$ cat config.mk
export PLATFORM = asap7
export DESIGN_NAME = tick_period_monitor
export DESIGN_NICKNAME = d
export VERILOG_FILES = /design/src/rtl/tick_period_monitor.sv
export SDC_FILE = /design/constraint.sdc
export NUM_CORES = 1
export LEC_CHECK = 0
export BUFFER_PORTS_ARGS = -buffer_cell BUFx2_ASAP7_75t_R
export CORE_MARGIN = 1
export CORE_UTILIZATION = 40
export CORNER = WC
export DETAILED_ROUTE_END_ITERATION = 6
export GPL_ROUTABILITY_DRIVEN = 0
export GPL_TIMING_DRIVEN = 0
export PLACE_DENSITY = 0.59
export SYNTH_ARGS = -nofsm -noshare
export SYNTH_HDL_FRONTEND = slang
export SYNTH_SLANG_ARGS = --single-unit
$ cat constraint.sdc
# times in ps, capacitances in fF
create_clock -name clk_i -period 430 [get_ports clk_i]
set_input_delay 43 -clock clk_i [delete_from_list [all_inputs] [get_ports clk_i]]
set_output_delay 43 -clock clk_i [all_outputs]
set_load 1 [all_outputs]
$ cat src/rtl/tick_period_monitor.sv
// Receive-side checker for a periodic strobe: measures CLK cycles between rising
// edges of tick_i, flags early/late intervals, counts errors and tracks lock.
module tick_period_monitor #(
  parameter int WIDTH      = 16,
  parameter int EXPECT     = 103,
  parameter int TOL        = 0,
  parameter int LOCK_COUNT = 4
) (
  input  logic             clk_i,
  input  logic             reset_i,
  input  logic             tick_i,
  output logic [WIDTH-1:0] period_o,
  output logic             valid_o,
  output logic             locked_o,
  output logic             err_early_o,
  output logic             err_late_o,
  output logic [7:0]       err_count_o
);

  localparam int GOOD_W = (LOCK_COUNT < 1) ? 1 : $clog2(LOCK_COUNT + 1);
  localparam int LO     = EXPECT - TOL;
  localparam int HI     = EXPECT + TOL;

  localparam logic [WIDTH-1:0]  CNT_MAX   = '1;
  localparam logic [WIDTH-1:0]  LO_CNT    = (LO > 0) ? WIDTH'(LO) : '0;
  localparam logic [WIDTH-1:0]  HI_CNT    = WIDTH'(HI);
  localparam logic [GOOD_W-1:0] GOOD_LAST = GOOD_W'(LOCK_COUNT - 1);
  localparam logic [GOOD_W-1:0] GOOD_FULL = GOOD_W'(LOCK_COUNT);

  typedef enum logic [1:0] {
    S_IDLE,
    S_MEASURE,
    S_LOCKED
  } state_e;

  state_e            state_q, state_d;
  logic              tick_q;
  logic [WIDTH-1:0]  cnt_q, cnt_d;
  logic [GOOD_W-1:0] good_q, good_d;
  logic              late_flag_q, late_flag_d;
  logic [WIDTH-1:0]  period_q, period_d;
  logic              valid_q, valid_d;
  logic              locked_q, locked_d;
  logic              early_q, early_d;
  logic              late_q, late_d;
  logic [7:0]        err_cnt_q, err_cnt_d;

  logic tick_edge;
  logic in_window;
  logic is_early;

  assign tick_edge = tick_i & ~tick_q;
  assign in_window = (cnt_q >= LO_CNT) && (cnt_q <= HI_CNT);
  assign is_early  = (cnt_q < LO_CNT);

  // Interval counter: restarts at 1 on an edge so a strobe every N cycles reads N.
  always_comb begin
    if (tick_edge) begin
      cnt_d = WIDTH'(1);
    end else if (cnt_q != CNT_MAX) begin
      cnt_d = cnt_q + WIDTH'(1);
    end else begin
      cnt_d = cnt_q;
    end
  end

  // NOTE: every always_comb output gets a default first so no path can infer a latch.
  always_comb begin
    state_d     = state_q;
    good_d      = good_q;
    late_flag_d = late_flag_q;
    period_d    = period_q;
    valid_d     = 1'b0;
    early_d     = 1'b0;
    late_d      = 1'b0;

    unique case (state_q)
      S_IDLE: begin
        // First edge only opens the measurement; it has no interval to report.
        if (tick_edge) begin
          state_d     = S_MEASURE;
          good_d      = '0;
          late_flag_d = 1'b0;
        end
      end

      S_MEASURE, S_LOCKED: begin
        if (tick_edge) begin
          period_d    = cnt_q;
          valid_d     = 1'b1;
          late_flag_d = 1'b0;
          if (late_flag_q) begin
            // Interval already reported late: neither good nor early.
            good_d = '0;
          end else if (is_early) begin
            early_d = 1'b1;
            good_d  = '0;
            state_d = S_MEASURE;
          end else if (in_window && state_q == S_MEASURE) begin
            if (good_q == GOOD_LAST) begin
              good_d  = GOOD_FULL;
              state_d = S_LOCKED;
            end else begin
              good_d = good_q + GOOD_W'(1);
            end
          end
        end else if (cnt_q == HI_CNT && !late_flag_q) begin
          late_d      = 1'b1;
          late_flag_d = 1'b1;
          good_d      = '0;
          state_d     = S_MEASURE;
        end
      end

      default: state_d = S_IDLE;
    endcase
  end

  assign locked_d = (state_d == S_LOCKED);

  always_comb begin
    err_cnt_d = err_cnt_q;
    if ((early_d || late_d) && err_cnt_q != 8'hFF) begin
      err_cnt_d = err_cnt_q + 8'd1;
    end
  end

  // NOTE: sequential state uses non-blocking assignments only, so all registers
  // update from the same pre-edge values.
  always_ff @(posedge clk_i) begin
    // tick_q keeps tracking the input through reset so a strobe already high at
    // release is not mistaken for a fresh edge.
    tick_q <= tick_i;
    if (reset_i) begin
      state_q     <= S_IDLE;
      cnt_q       <= '0;
      good_q      <= '0;
      late_flag_q <= 1'b0;
      period_q    <= '0;
      valid_q     <= 1'b0;
      locked_q    <= 1'b0;
      early_q     <= 1'b0;
      late_q      <= 1'b0;
      err_cnt_q   <= '0;
    end else begin
      state_q     <= state_d;
      cnt_q       <= cnt_d;
      good_q      <= good_d;
      late_flag_q <= late_flag_d;
      period_q    <= period_d;
      valid_q     <= valid_d;
      locked_q    <= locked_d;
      early_q     <= early_d;
      late_q      <= late_d;
      err_cnt_q   <= err_cnt_d;
    end
  end

  assign period_o    = period_q;
  assign valid_o     = valid_q;
  assign locked_o    = locked_q;
  assign err_early_o = early_q;
  assign err_late_o  = late_q;
  assign err_count_o = err_cnt_q;

endmodule
* Yosys cells after proc, flatten, opt, wreduce, memory -nomap -nowiden
Index checks and enable logic that the tools add are counted.
** Word-level totals
- Register bits after elaboration :: 51
- Output and inout port bits :: 28
- Logic and storage cells :: 76
** Cells by class
- Add/subtract/negate cells :: 3
- Magnitude comparators :: 3
- Equal/unequal tests :: 10
- Mux-type cells :: 30
- Bitwise operators :: 3
- Reduce and logical (&&, ||, !) cells :: 15
** Operators with widths (number)
- $mux 3 :: 7
- $add 16x1->16 const B :: 1
- $eq 16x7->1 const B :: 1
- $ge 16x7->1 const B :: 1
- $le 16x7->1 const B :: 1
- $lt 16x7->1 const B :: 1
- $ne 16x16->1 const B :: 1
- $mux 2 :: 7
- $mux 1 :: 13
- $add 8x1->8 const B :: 1
- $ne 8x8->1 const B :: 1
- $pmux 3 s2 :: 1
- $reduce_or 2->1 :: 3
- $ne 5x5->1 const B :: 1
- $eq 2x2->1 const B :: 2
- $logic_and 1x1->1 :: 4
- $pmux 2 s2 :: 1
- $reduce_and 4->1 :: 1
- $reduce_bool 2->1 :: 2
- $add 3x1->3 const B :: 1
- $eq 3x2->1 const B :: 1
- $ne 3x3->1 const B :: 1
- $reduce_and 3->1 :: 1
- $eq 2x1->1 const B :: 1
- 8 further kinds :: 9

* Depth between registers and ports, before layout
Gate-level depths: netlist of run 1.
- Word-level depth :: 9
- Mapped depth :: 8

* Worst setup path after synthesis of run 1
OpenSTA, ideal clock, no wires.
- Path kind :: register to register
- Start :: reg cnt_q[10]
- End :: reg cnt_q[4]
- Library setup time :: 29.9 ps
- Arrival time :: 423.2 ps
- Required time :: 400.1 ps
- Path slack :: -23.1 ps
- Stages on the path, launching flop included :: 7
- Buffers on the path :: 0
- Period minus slack after synthesis :: 453.1 ps
- Cell sequence :: DFFHQNx1 OR5x1 OR5x2 OAI21x1 NOR2x1 OR2x2 AOI21x1
** On the way
- Word-level cells in the longest chain between the ends :: 1
** Ends and longest elaborated chain
- from (decl) :: RTL line 38 : logic [WIDTH-1:0] cnt_q, cnt_d;
- from (signal assigned) :: RTL line 147 : cnt_q <= cnt_d;
- $ne 16x16->1 :: RTL line 60 : end else if (cnt_q != CNT_MAX) begin
Every way passes these cells.
A chain may end at the register's enable or synchronous reset.

* Final worst setup path of run 1
- Start :: reg cnt_q[1]
- End :: reg err_cnt_q[3] (netlist: err_count_o[3])
** On the way
- Word-level cells in the longest chain between the ends :: 7
- Elaborated cells between the ends (all ways) :: 12
- Classes of those cells :: 1 x order compare; 1 x eq/ne; 7 x mux; 3 x reduce/logical
** Ends and longest elaborated chain
- $lt 16x7->1 / $eq 16x7->1 (equally long branches) :: RTL line 54, 107
- $mux 1 / $logic_and 1x1->1 (equally long branches) :: RTL line 95, 107
- $mux 1 (on tied branches) :: RTL line 92, 107
- $mux 1 :: RTL line 88 : if (tick_edge) begin
- $mux 1 :: RTL line 77 : unique case (state_q)
- $logic_or 1x1->1 (*) :: RTL line 123 : if ((early_d || late_d) && err_cnt_q != 8'hFF) begin
- $logic_and 1x1->1 (*) :: RTL line 123
- to (signal assigned) :: RTL line 155 : err_cnt_q <= err_cnt_d;
- to (decl) :: RTL line 46 : logic [7:0] err_cnt_q, err_cnt_d;
Every way passes the cells marked *; elsewhere a longest branch is shown, timed or not.

==> results of run 1 <==
[timing repair]
action | 4_1_cts | 5_1_grt
gates resized for setup | 14 | 3
setup buffers | 31 | 7
cloned | 1 | 0
pin swaps | 18 | 13
hold buffers | 3 | 0
setup endpoints to repair | 23 | 23
endpoints found under the hold margin | 2 | 0
[cell usage after synthesis, types with 5 or more instances]
library cell	n	area, µm²
XNOR2x2	6	0.9623
DFFHQNx1	50	14.58
AND2x2	13	1.137
OR3x1	9	0.7873
AND3x1	12	1.050
NOR2x1	13	1.137
INVx1	48	2.100
OA211x2	20	2.333
AND4x1	10	1.021
BUFx2	25	1.823
OA21x2	5	0.5103
AO21x1	24	2.100
NAND2x1	12	1.050
[layout by cell type, fill, tap and decap left out, types with 4 or more instances in the layout]
master | Yosys | final
NAND2x1 | 12 | 12
DFFHQNx1 | 50 | 50
INVx1 | 48 | 48
OR2x2 | 4 | 4
OA21x2 | 5 | 5
NOR2x1 | 13 | 10
BUFx2 | 25 | 91
XNOR2x2 | 6 | 6
BUFx3 | 0 | 8
OR3x1 | 9 | 9
AO21x1 | 24 | 24
OAI21x1 | 4 | 4
AND3x1 | 12 | 12
AND4x1 | 10 | 8
AND2x2 | 13 | 13
OA211x2 | 20 | 20
[worst max-delay path by stage]
stage | startpoint | endpoint | slack (ps) | cells after the start
after floorplan | cnt_q[10]$_SDFFE_PP0P_ | cnt_q[4]$_SDFFE_PP0P_ | -23 | 6
after global placement | cnt_q[10]$_SDFFE_PP0P_ | cnt_q[2]$_SDFFE_PP0P_ | -48 | 6
after detailed placement | cnt_q[10]$_SDFFE_PP0P_ | cnt_q[2]$_SDFFE_PP0P_ | -48 | 6
after CTS | cnt_q[11]$_SDFFE_PP0P_ | cnt_q[2]$_SDFFE_PP0P_ | -17 | 6
after global routing | cnt_q[1]$_SDFFE_PP0P_ | good_q[2]$_SDFFE_PP0P_ | -28 | 7
final | cnt_q[1]$_SDFFE_PP0P_ | err_count_o[3]$_SDFFE_PP0P_ | -18 | 7
[cell type report]
type                       instances  share of cell area, %
buffer                            26                  4.476
clock buffer                       8                  1.724
inverter                          48                  4.775
multi-input combinational        162                  39.16
sequential                        50                  33.16
tap                               68                  4.509
timing repair buffer              70                  12.20
[per-layer routing]
layer	wire [µm]	global-route usage, %
M7	0	0
M6	0	0
M5	21	1.897
M4	40	1.803
M3	331	12.84
M2	286	13.97
[flip-flops by register name, indices dropped and copies added, names as in the netlist, 3 cells and up]
signal,cells
err_count_o,8
period_o,16
good_q,3
cnt_q,16
[through the flow]
| step | setup WS (ps) | power, µW | instance area [µm²] |
|---|---|---|---|
| floorplan | -22.71 | 129.5 | 35.78 |
| global placement | -48.30 | 133.1 | 39.88 |
| detailed placement | -48.08 | 133.1 | 39.88 |
| CTS | -16.75 | 186.5 | 43.51 |
| global route | -27.79 | 190.5 | 43.97 |
| finish | -18.06 | 185.8 | 43.97 |
[power breakdown]
group	switching, µW	internal, µW	total, µW
Sequential	1.17	110	112
Combinational	9.12	9.10	18.7
Clock	33.4	22.1	55.5
Total	43.7	141	186
[worst register-to-register path, delay by kind of cell (launching register included)]
family,cells,stage delay (ps)
DFF,1,110
buffers and inverters,1,31
xor gates and xnor gates,1,45
AOI/OAI and AO/OA,2,97
and+or+nand+nor,3,149
[logic make-up after synthesis]
| family | share of synthesized area (%) |
|---|---|
| AND/OR/NAND/NOR | 23.51 |
| AO/OA/AOI/OAI | 19.44 |
| flip-flops | 40.75 |
| buffers and inverters | 12.18 |
| XOR/XNOR | 4.116 |
==> metrics.cfg, run 1 <==
[status]
status = finished with violations
violations = negative setup slack

[flow_run]
cap_violations = 0

[drt]
drtPass1Iterations = 4
dr_total_vias = 2610
wl_per_cell_um = 1.572
finalWirelength_um = 679
ant_nets = 0
initialDrtViolationCount = 72
drcViolationCount = 0
vias_per_cell = 6.042

[global_routing]
grt.total_usage_pct = 6.286
first_global_vias = 2425
grt_overflow = 0
grt_pass1_wl_um = 1102
grt_max_degree = 15

[setup_path]
crit_chain = OA31x2 > OR5x1 > AND4x1 > BUFx3 > OA211x2 > XNOR2x2 > AND2x2
worst_setup_path_start_kind = flop
reg2reg_from = cnt_q[1]$_SDFFE_PP0P_
critPathArrivalTime_ps = 515
cp_max_fo = 4
cpLargestDelayFamily = simple AND/OR/NAND/NOR gates
rr_worst_depth = 7
rrSetupSlack_ps = -18
cpPeakStageDelay_ps = 110
timing.rr.end = err_count_o[3]$_SDFFE_PP0P_
cp-end-kind = flop
cp_data_required_time_ps = 497
critPathSlowestCell = DFFHQNx1
critPathBufInv = 1
worstSetupPathType = reg -> reg

[sta]
finClkSkew_ps = 10.03
whs_ps = 5.591
fin_crit_sh_pct = 104.2
final_hold_viol_count = 0
relSlewSlack_pct = 72.05
setup_ws_ps = -18.06
worstMarginPinSlew_ps = 89.43
max_freq_mhz = 2232
drv_slew = 0
setup_viol = 15
post-route-min-period_ps = 448.1
rsz0062_at_grt = yes
fin_tns_setup_ps = -122.2

[synth]
synth_seq_cells = 50
synthesis.nets = 291
synth_ff_type = DFFHQNx1
synth-seq-area-share_pct = 40.75
synth_area_per_cell_um2 = 0.1242
synth.distinct_cells = 34
syn-cell-area_um2 = 35.78
async_flop_share_pct = 0
ys_warn_count = 1
netlist_instances = 288

[cts]
clockBufferDepth = 2
cts.clk_slew.worst_paths_ps = 64
cts.sink_count = 50
htreeDepth = 2
cts_tree = built
clk_latency_ps = 85
cts_root_buffer = BUFx2
numCtsBuffers = 5

[floorplanning]
fp.dieH_um = 11.46
core.rowCount = 34
core_area_um2 = 86.26
die_area_um2 = 131.3
ios = 31
fp.dieW_um = 11.46
initial_core_util_pct = 41.48

[min_path]
whs_endpoint = cnt_q[0]$_SDFFE_PP0P_
hold_start = reset_i
hold_class = in -> reg
hold-path-cell-count = 3

[layout]
drive_gt1_share_pct = 46.43
fillers = 487
area_growth_pct = 22.90
final_nets = 366
post-route-util_pct = 50.98
num_antenna_cells = 0
fin_cells = 432
seq_area_um2 = 14.58
multiInputGateArea_um2 = 17.22

[placement]
post-place-cells = 385
port_buffers = 29
dpl.hpwl_um = 492

[power_and_ir_drop]
p_leak_uw = 0.6363
vdd_drop_max_v = 0.001248
p_per_area_nw_per_um2 = 4225

No activity file was read; power rests on OpenSTA's default activity.
==> run 2, diff against run 1 <==
Settings changed: ABC_AREA set to 1.
==> metrics.cfg, run 2 <==
[drt]
initialDrtViolationCount = 51  ; was 72
ant_nets = 0  ; unchanged
vias_per_cell = 5.683  ; was 6.042
dr_total_vias = 2563  ; was 2610
wl_per_cell_um = 1.448  ; was 1.572 µm
drtPass1Iterations = 2  ; was 4
drcViolationCount = 0  ; unchanged
finalWirelength_um = 653  ; was 679 µm

[sta]
drv_slew = 0  ; unchanged
fin_crit_sh_pct = 95.82  ; was 104.2%
worstMarginPinSlew_ps = 109.4  ; was 89.43 ps
finClkSkew_ps = 10.13  ; was 10.03 ps
post-route-min-period_ps = 412.0  ; was 448.1 ps
setup_viol = 0  ; was 15
relSlewSlack_pct = 65.82  ; was 72.05%
rsz0062_at_grt = no  ; was yes
max_freq_mhz = 2427  ; was 2232 MHz
final_hold_viol_count = 0  ; unchanged

[power_and_ir_drop]
power.total_uw = 214.2  ; was 185.8 µW
vdd_drop_max_v = 0.002372  ; was 0.001248 V
p_per_area_nw_per_um2 = 4425  ; was 4225 nW/µm²
p_leak_uw = 0.6784  ; was 0.6363 µW

[placement]
postPlaceCellArea_um2 = 45.10  ; was 39.88 µm²
port_buffers = 29  ; unchanged
post-place-cells = 418  ; was 385
dpl.hpwl_um = 502.9  ; was 492 µm

[setup_path]
critPathBufInv = 1  ; unchanged
crit_chain = NOR2x2 > NAND2x2 > NOR2x1 > NAND2x2 > OAI21x1 > OAI21x1 > BUFx6f > OAI21x1 > AOI21x1  ; was OA31x2 > OR5x1 > AND4x1 > BUFx3 > OA211x2 > XNOR2x2 > AND2x2
critPathArrivalTime_ps = 477  ; was 515 ps
cp_max_fo = 7  ; was 4
cp_common_cell = OAI21x1
cpPeakStageDelay_ps = 119  ; was 110 ps
critPathSlowestCell = DFFHQNx1  ; unchanged
cp_data_required_time_ps = 495  ; was 497 ps
worst_setup_path_start_kind = flop  ; unchanged
cp-end-kind = flop  ; unchanged
cpLargestDelayFamily = simple AND/OR/NAND/NOR gates  ; unchanged
worstSetupPathType = reg -> reg  ; unchanged

[synth]
yosys.area.top_type = DFFHQNx1  ; unchanged
netlist_instances = 315  ; was 288
synth_seq_cells = 50  ; unchanged
syn-cell-area_um2 = 40.82  ; was 35.78 µm²
synthTopCellsByArea = DFFHQNx1, XOR2x2, AOI21x1  ; was DFFHQNx1, OA211x2, AO21x1
synth_common_cells = DFFHQNx1, INVx1, NAND2x1  ; was DFFHQNx1, INVx1, BUFx2
synth_ff_type = DFFHQNx1  ; unchanged
synth_area_per_cell_um2 = 0.1296  ; was 0.1242 µm²
synth.most_common_cell = DFFHQNx1  ; unchanged
netlist.area_leader.share_pct = 35.71  ; was 40.75%
synth.distinct_cells = 29  ; was 34
synth-seq-area-share_pct = 35.71  ; was 40.75%
synthesis.nets = 318  ; was 291
ys_warn_count = 1  ; unchanged
async_flop_share_pct = 0  ; unchanged

[layout]
layout_commonest_cell = BUFx2  ; unchanged
multiInputGateArea_um2 = 21.58  ; was 17.22 µm²
mostFrequentLayoutCells = BUFx2, DFFHQNx1, INVx1  ; unchanged
final_nets = 379  ; was 366
fillers = 528  ; was 487
num_antenna_cells = 0  ; unchanged
drive_gt1_share_pct = 45.89  ; was 46.43%
seq_area_um2 = 14.59  ; was 14.58 µm²
design_area_um2 = 48.41  ; was 43.97 µm²
fin_cells = 451  ; was 432
area_growth_pct = 18.57  ; was 22.90%

[global_routing]
first_global_vias = 2337  ; was 2425
grt_overflow = 0  ; unchanged
grt_max_degree = 17  ; was 15
grt_pass1_wl_um = 1061  ; was 1102 µm
grt.total_usage_pct = 5.503  ; was 6.286%

[cts]
cts_tree = built  ; unchanged
clockBufferDepth = 2  ; unchanged
htreeDepth = 2  ; unchanged
cts_root_buffer = BUFx2  ; unchanged
numCtsBuffers = 5  ; unchanged
cts.sink_count = 50  ; unchanged
clk_latency_ps = 89  ; was 85 ps
cts.clk_slew.worst_paths_ps = 77  ; was 64 ps

[floorplanning]
fp.dieH_um = 12.10  ; was 11.46 µm
core.rowCount = 37  ; was 34
ios = 31  ; unchanged
die_area_um2 = 146.5  ; was 131.3 µm²
fp.dieW_um = 12.10  ; was 11.46 µm
core_area_um2 = 100.3  ; was 86.26 µm²
initial_core_util_pct = 40.69  ; was 41.48%

[min_path]
hold_class = in -> reg  ; unchanged

[flow_run]
cap_violations = 0  ; unchanged

[status]
status = finished, final reports clean  ; was finished with violations

## run 2: metal layers
metal / wire [µm] / GRT usage [%]
M7: 0 / 0
M6: 0 / 0
M2: 290 / 12.86
M3: 307 / 10.75
M5: 17 / 1.593
M4: 37 / 1.648
## run 2: worst reg2reg max path: stages, from the launching register on
cell	delay (ps)
DFFHQNx1	119
NOR2x2	44
NAND2x2	32
NOR2x1	34
NAND2x2	29
OAI21x1	23
OAI21x1	27
BUFx6f	42
OAI21x1	19
AOI21x1	20
## run 2: path summary, 6_finish.rpt
path / start / to / slack [ps] / depth (start not counted)
max: cnt_q[6]$_SDFFE_PP0P_ / err_count_o[6]$_SDFFE_PP0P_ / 18 / 9
min: reset_i / late_flag_q$_SDFFE_PP0P_ / 15 / 4
max reg2reg: cnt_q[6]$_SDFFE_PP0P_ / err_count_o[6]$_SDFFE_PP0P_ / 18 / 9
min reg2reg: err_count_o[7]$_SDFFE_PP0P_ / err_count_o[7]$_SDFFE_PP0P_ / 84 / 1
## run 2: logic make-up (layout without fill, tap and decap cells)
family	Yosys count	count (layout)	synth area share, %
and+or+nand+nor	94	94	25.57
AOI/OAI and AO/OA	69	69	19.04
buffers and inverters	81	143	11.43
DFF	50	50	35.71
xor gates and xnor gates	21	21	8.250
## run 2: final cells by class
| type | instances | area share (%) |
|---|---|---|
| buffer | 29 | 4.789 |
| clock buffer | 7 | 2.560 |
| clock inverter | 1 | 0.1506 |
| inverter | 52 | 4.849 |
| multi-input combinational | 184 | 44.58 |
| sequential | 50 | 30.15 |
| tap | 74 | 4.458 |
| timing repair buffer | 54 | 8.464 |
## run 2: metrics by stage
stage	hold slack, ps	TNS (ps)	util [%]	setup slack, ps
after floorplan	26.98	0	-	31.83
after global placement	56.98	-2.842	44.94	-2.842
after detailed placement	57.06	-2.770	44.94	-2.770
after CTS	14.12	0	46.91	3.149
after global routing	10.12	0	48.24	2.658
final	15.41	0	48.24	17.99
## run 2: what timing repair did
action / CTS / global route
setup endpoints to repair: 18 / 21
hold buffers: 5 / 0
endpoints found under the hold margin: 4 / 0
setup buffers: 3 / 17
pin swaps: 1 / 1
resized for setup: 0 / 1
## run 2: power breakdown
group,total (µW),leakage [µW],switching [µW],internal [µW]
sequential,112,0.128,1.20,111
clock,83.8,0.0256,36.9,46.9
combinational,18.4,0.524,9.83,8.10
==> run 3, diff against run 2 <==
Settings changed: CELL_PAD_IN_SITES_DETAIL_PLACEMENT set to 1, CELL_PAD_IN_SITES_GLOBAL_PLACEMENT set to 1, GPL_TIMING_DRIVEN 0 to 1, PLACE_DENSITY 0.59 to 0.71.
==> metrics.cfg, run 3 (synthesis gave the netlist of run 2 again) <==
[layout]
drive_gt1_share_pct = 41.43  ; was 45.89%
seq_area_um2 = 14.58  ; was 14.59 µm²
fillers = 661  ; was 528
layout_commonest_cell = BUFx2  ; unchanged
mostFrequentLayoutCells = BUFx2, DFFHQNx1, INVx1  ; unchanged
area_growth_pct = 11.50  ; was 18.57%
num_antenna_cells = 0  ; unchanged
final_nets = 352  ; was 379
multiInputGateArea_um2 = 21.58  ; unchanged

[drt]
wl_m4_um = 29  ; was 37 µm
wl_per_cell_um = 1.552  ; was 1.448 µm
m2_length_um = 306  ; was 290 µm
finalWirelength_um = 658  ; was 653 µm
dr_total_vias = 2429  ; was 2563
routed-wl-m3_um = 307  ; unchanged
ant_nets = 0  ; unchanged
initialDrtViolationCount = 54  ; was 51
vias_per_cell = 5.729  ; was 5.683
drtPass1Iterations = 3  ; was 2
drcViolationCount = 0  ; unchanged

[placement]
port_buffers = 30  ; was 29
dp_slack_ps = 18.14  ; was -2.770 ps
dpl.hpwl_um = 511.3  ; was 502.9 µm

[floorplanning]
die_area_um2 = 146.5  ; unchanged
fp.dieH_um = 12.10  ; unchanged
core.rowCount = 37  ; unchanged
initial_core_util_pct = 40.69  ; unchanged
ios = 31  ; unchanged
fp.dieW_um = 12.10  ; unchanged
core_area_um2 = 100.3  ; unchanged

[sta]
worstMarginPinSlew_ps = 156.9  ; was 109.4 ps
finClkSkew_ps = 8.965  ; was 10.13 ps
fin_tns_setup_ps = 0  ; unchanged
drv_slew = 0  ; unchanged
setup_ws_ps = 20.54  ; was 17.99 ps
final_hold_viol_count = 0  ; unchanged
fin_crit_sh_pct = 95.22  ; was 95.82%
post-route-min-period_ps = 409.5  ; was 412.0 ps
max_freq_mhz = 2442  ; was 2427 MHz
relSlewSlack_pct = 50.96  ; was 65.82%
rsz0062_at_grt = no  ; unchanged
setup_viol = 0  ; unchanged

[setup_path]
rr_worst_depth = 10  ; was 9
rrSetupSlack_ps = 21  ; was 18 ps
worst_setup_path_start_kind = flop  ; unchanged
reg2reg_from = cnt_q[13]$_SDFFE_PP0P_  ; was cnt_q[6]$_SDFFE_PP0P_
cp_data_required_time_ps = 496  ; was 495 ps
cp_max_fo = 8  ; was 7
critPathArrivalTime_ps = 475  ; was 477 ps
worstSetupPathType = reg -> reg  ; unchanged
cp-end-kind = flop  ; unchanged
timing.rr.end = err_count_o[6]$_SDFFE_PP0P_  ; unchanged

[min_path]
hold-path-cell-count = 4  ; unchanged
hold_class = in -> reg  ; unchanged
whs_endpoint = tick_q$_DFF_P_  ; was late_flag_q$_SDFFE_PP0P_
hold_start = tick_i  ; was reset_i

[cts]
cts_tree = built  ; unchanged
cts_root_buffer = BUFx2  ; unchanged
cts.clk_slew.worst_paths_ps = 73  ; was 77 ps
cts.sink_count = 50  ; unchanged
clockBufferDepth = 2  ; unchanged
clk_latency_ps = 89  ; about the same
htreeDepth = 2  ; unchanged
numCtsBuffers = 5  ; unchanged

[power_and_ir_drop]
p_per_area_nw_per_um2 = 3897  ; was 4425 nW/µm²
vdd_drop_max_v = 0.001300  ; was 0.002372 V
p_leak_uw = 0.6035  ; was 0.6784 µW

[global_routing]
grt_max_degree = 34  ; was 17
grt_pass1_wl_um = 1130  ; was 1061 µm
grt_overflow = 0  ; unchanged
first_global_vias = 2427  ; was 2337
grt.total_usage_pct = 5.868  ; was 5.503%

[flow_run]
cap_violations = 0  ; unchanged

[status]
status = finished, final reports clean  ; unchanged

-- run 3: cell types whose count changed in the layout (fill, tap and decap cells not counted), sizes merged --
cell,previous run,this run
BUF,90,61
INV,53,55
-- run 3: per-stage QoR --
step                      instance area (µm²)  hold slack [ps]  util (%)  cells  power [µW]
after CTS                               44.99            22.94     44.84    418       179.0
after floorplan                         40.82            26.98         -    315       130.1
after global routing                    45.52            15.60     45.36    424       183.4
after global placement                  44.16            56.71     44.01    407       132.3
after detailed placement                44.16            56.93     44.01    407       132.5
final                                   45.52            25.89     45.36    424       177.4
-- run 3: critical path, stage by stage, from the launching register on --
cell      delay [ps]
DFFHQNx1         122
NAND2x2           35
NOR2x2            28
NAND2x2           27
INVx3             19
NAND2x2           18
OAI21x1           23
OAI21x1           21
BUFx3             49
OAI21x1           22
AOI21x1           20
-- run 3: how the worst max path moves through the flow --
stage                                  end                   start  slack, ps
2_1_floorplan          locked_o$_SDFF_PP0_   cnt_q[3]$_SDFFE_PP0P_         32
3_3_place_gp        cnt_q[11]$_SDFFE_PP0P_   cnt_q[6]$_SDFFE_PP0P_         20
3_5_place_dp        cnt_q[11]$_SDFFE_PP0P_   cnt_q[6]$_SDFFE_PP0P_         18
4_1_cts             cnt_q[10]$_SDFFE_PP0P_   cnt_q[6]$_SDFFE_PP0P_          7
5_1_grt             good_q[0]$_SDFFE_PP0P_   cnt_q[4]$_SDFFE_PP0P_       0.06
6_report       err_count_o[6]$_SDFFE_PP0P_  cnt_q[13]$_SDFFE_PP0P_         21
-- run 3: power breakdown --
part | leakage [µW] | total, µW | internal, µW | switching (µW)
clock network | 0.00860 | 49.2 | 12.6 | 36.6
registers | 0.128 | 112 | 111 | 1.11
logic | 0.467 | 16.4 | 6.50 | 9.40
total | 0.604 | 177 | 130 | 47.1
-- run 3: layout make-up --
type	count	share of cell area, %
clock buffer	5	0.8008
clock inverter	3	0.5445
inverter	52	5.157
multi-input combinational	184	47.41
sequential	50	32.03
tap	74	4.741
timing repair buffer	56	9.321
-- run 3: layer usage --
metal / vias up / part of all wire (%) / GRT usage (%)
M1: 1051 / - / -
M2: 1310 / 47 / 13.84
M3: 50 / 47 / 11.16
M4: 18 / 4.4 / 1.945
M5: 0 / 2.3 / 1.761
M6: 0 / 0 / 0
M7: - / 0 / 0
-- run 3: what timing repair did --
item	CTS	global route
hold endpoints to repair	1	0
hold buffers	3	0
resized for setup	0	0
setup buffers	0	6
endpoints found under the setup margin	0	15
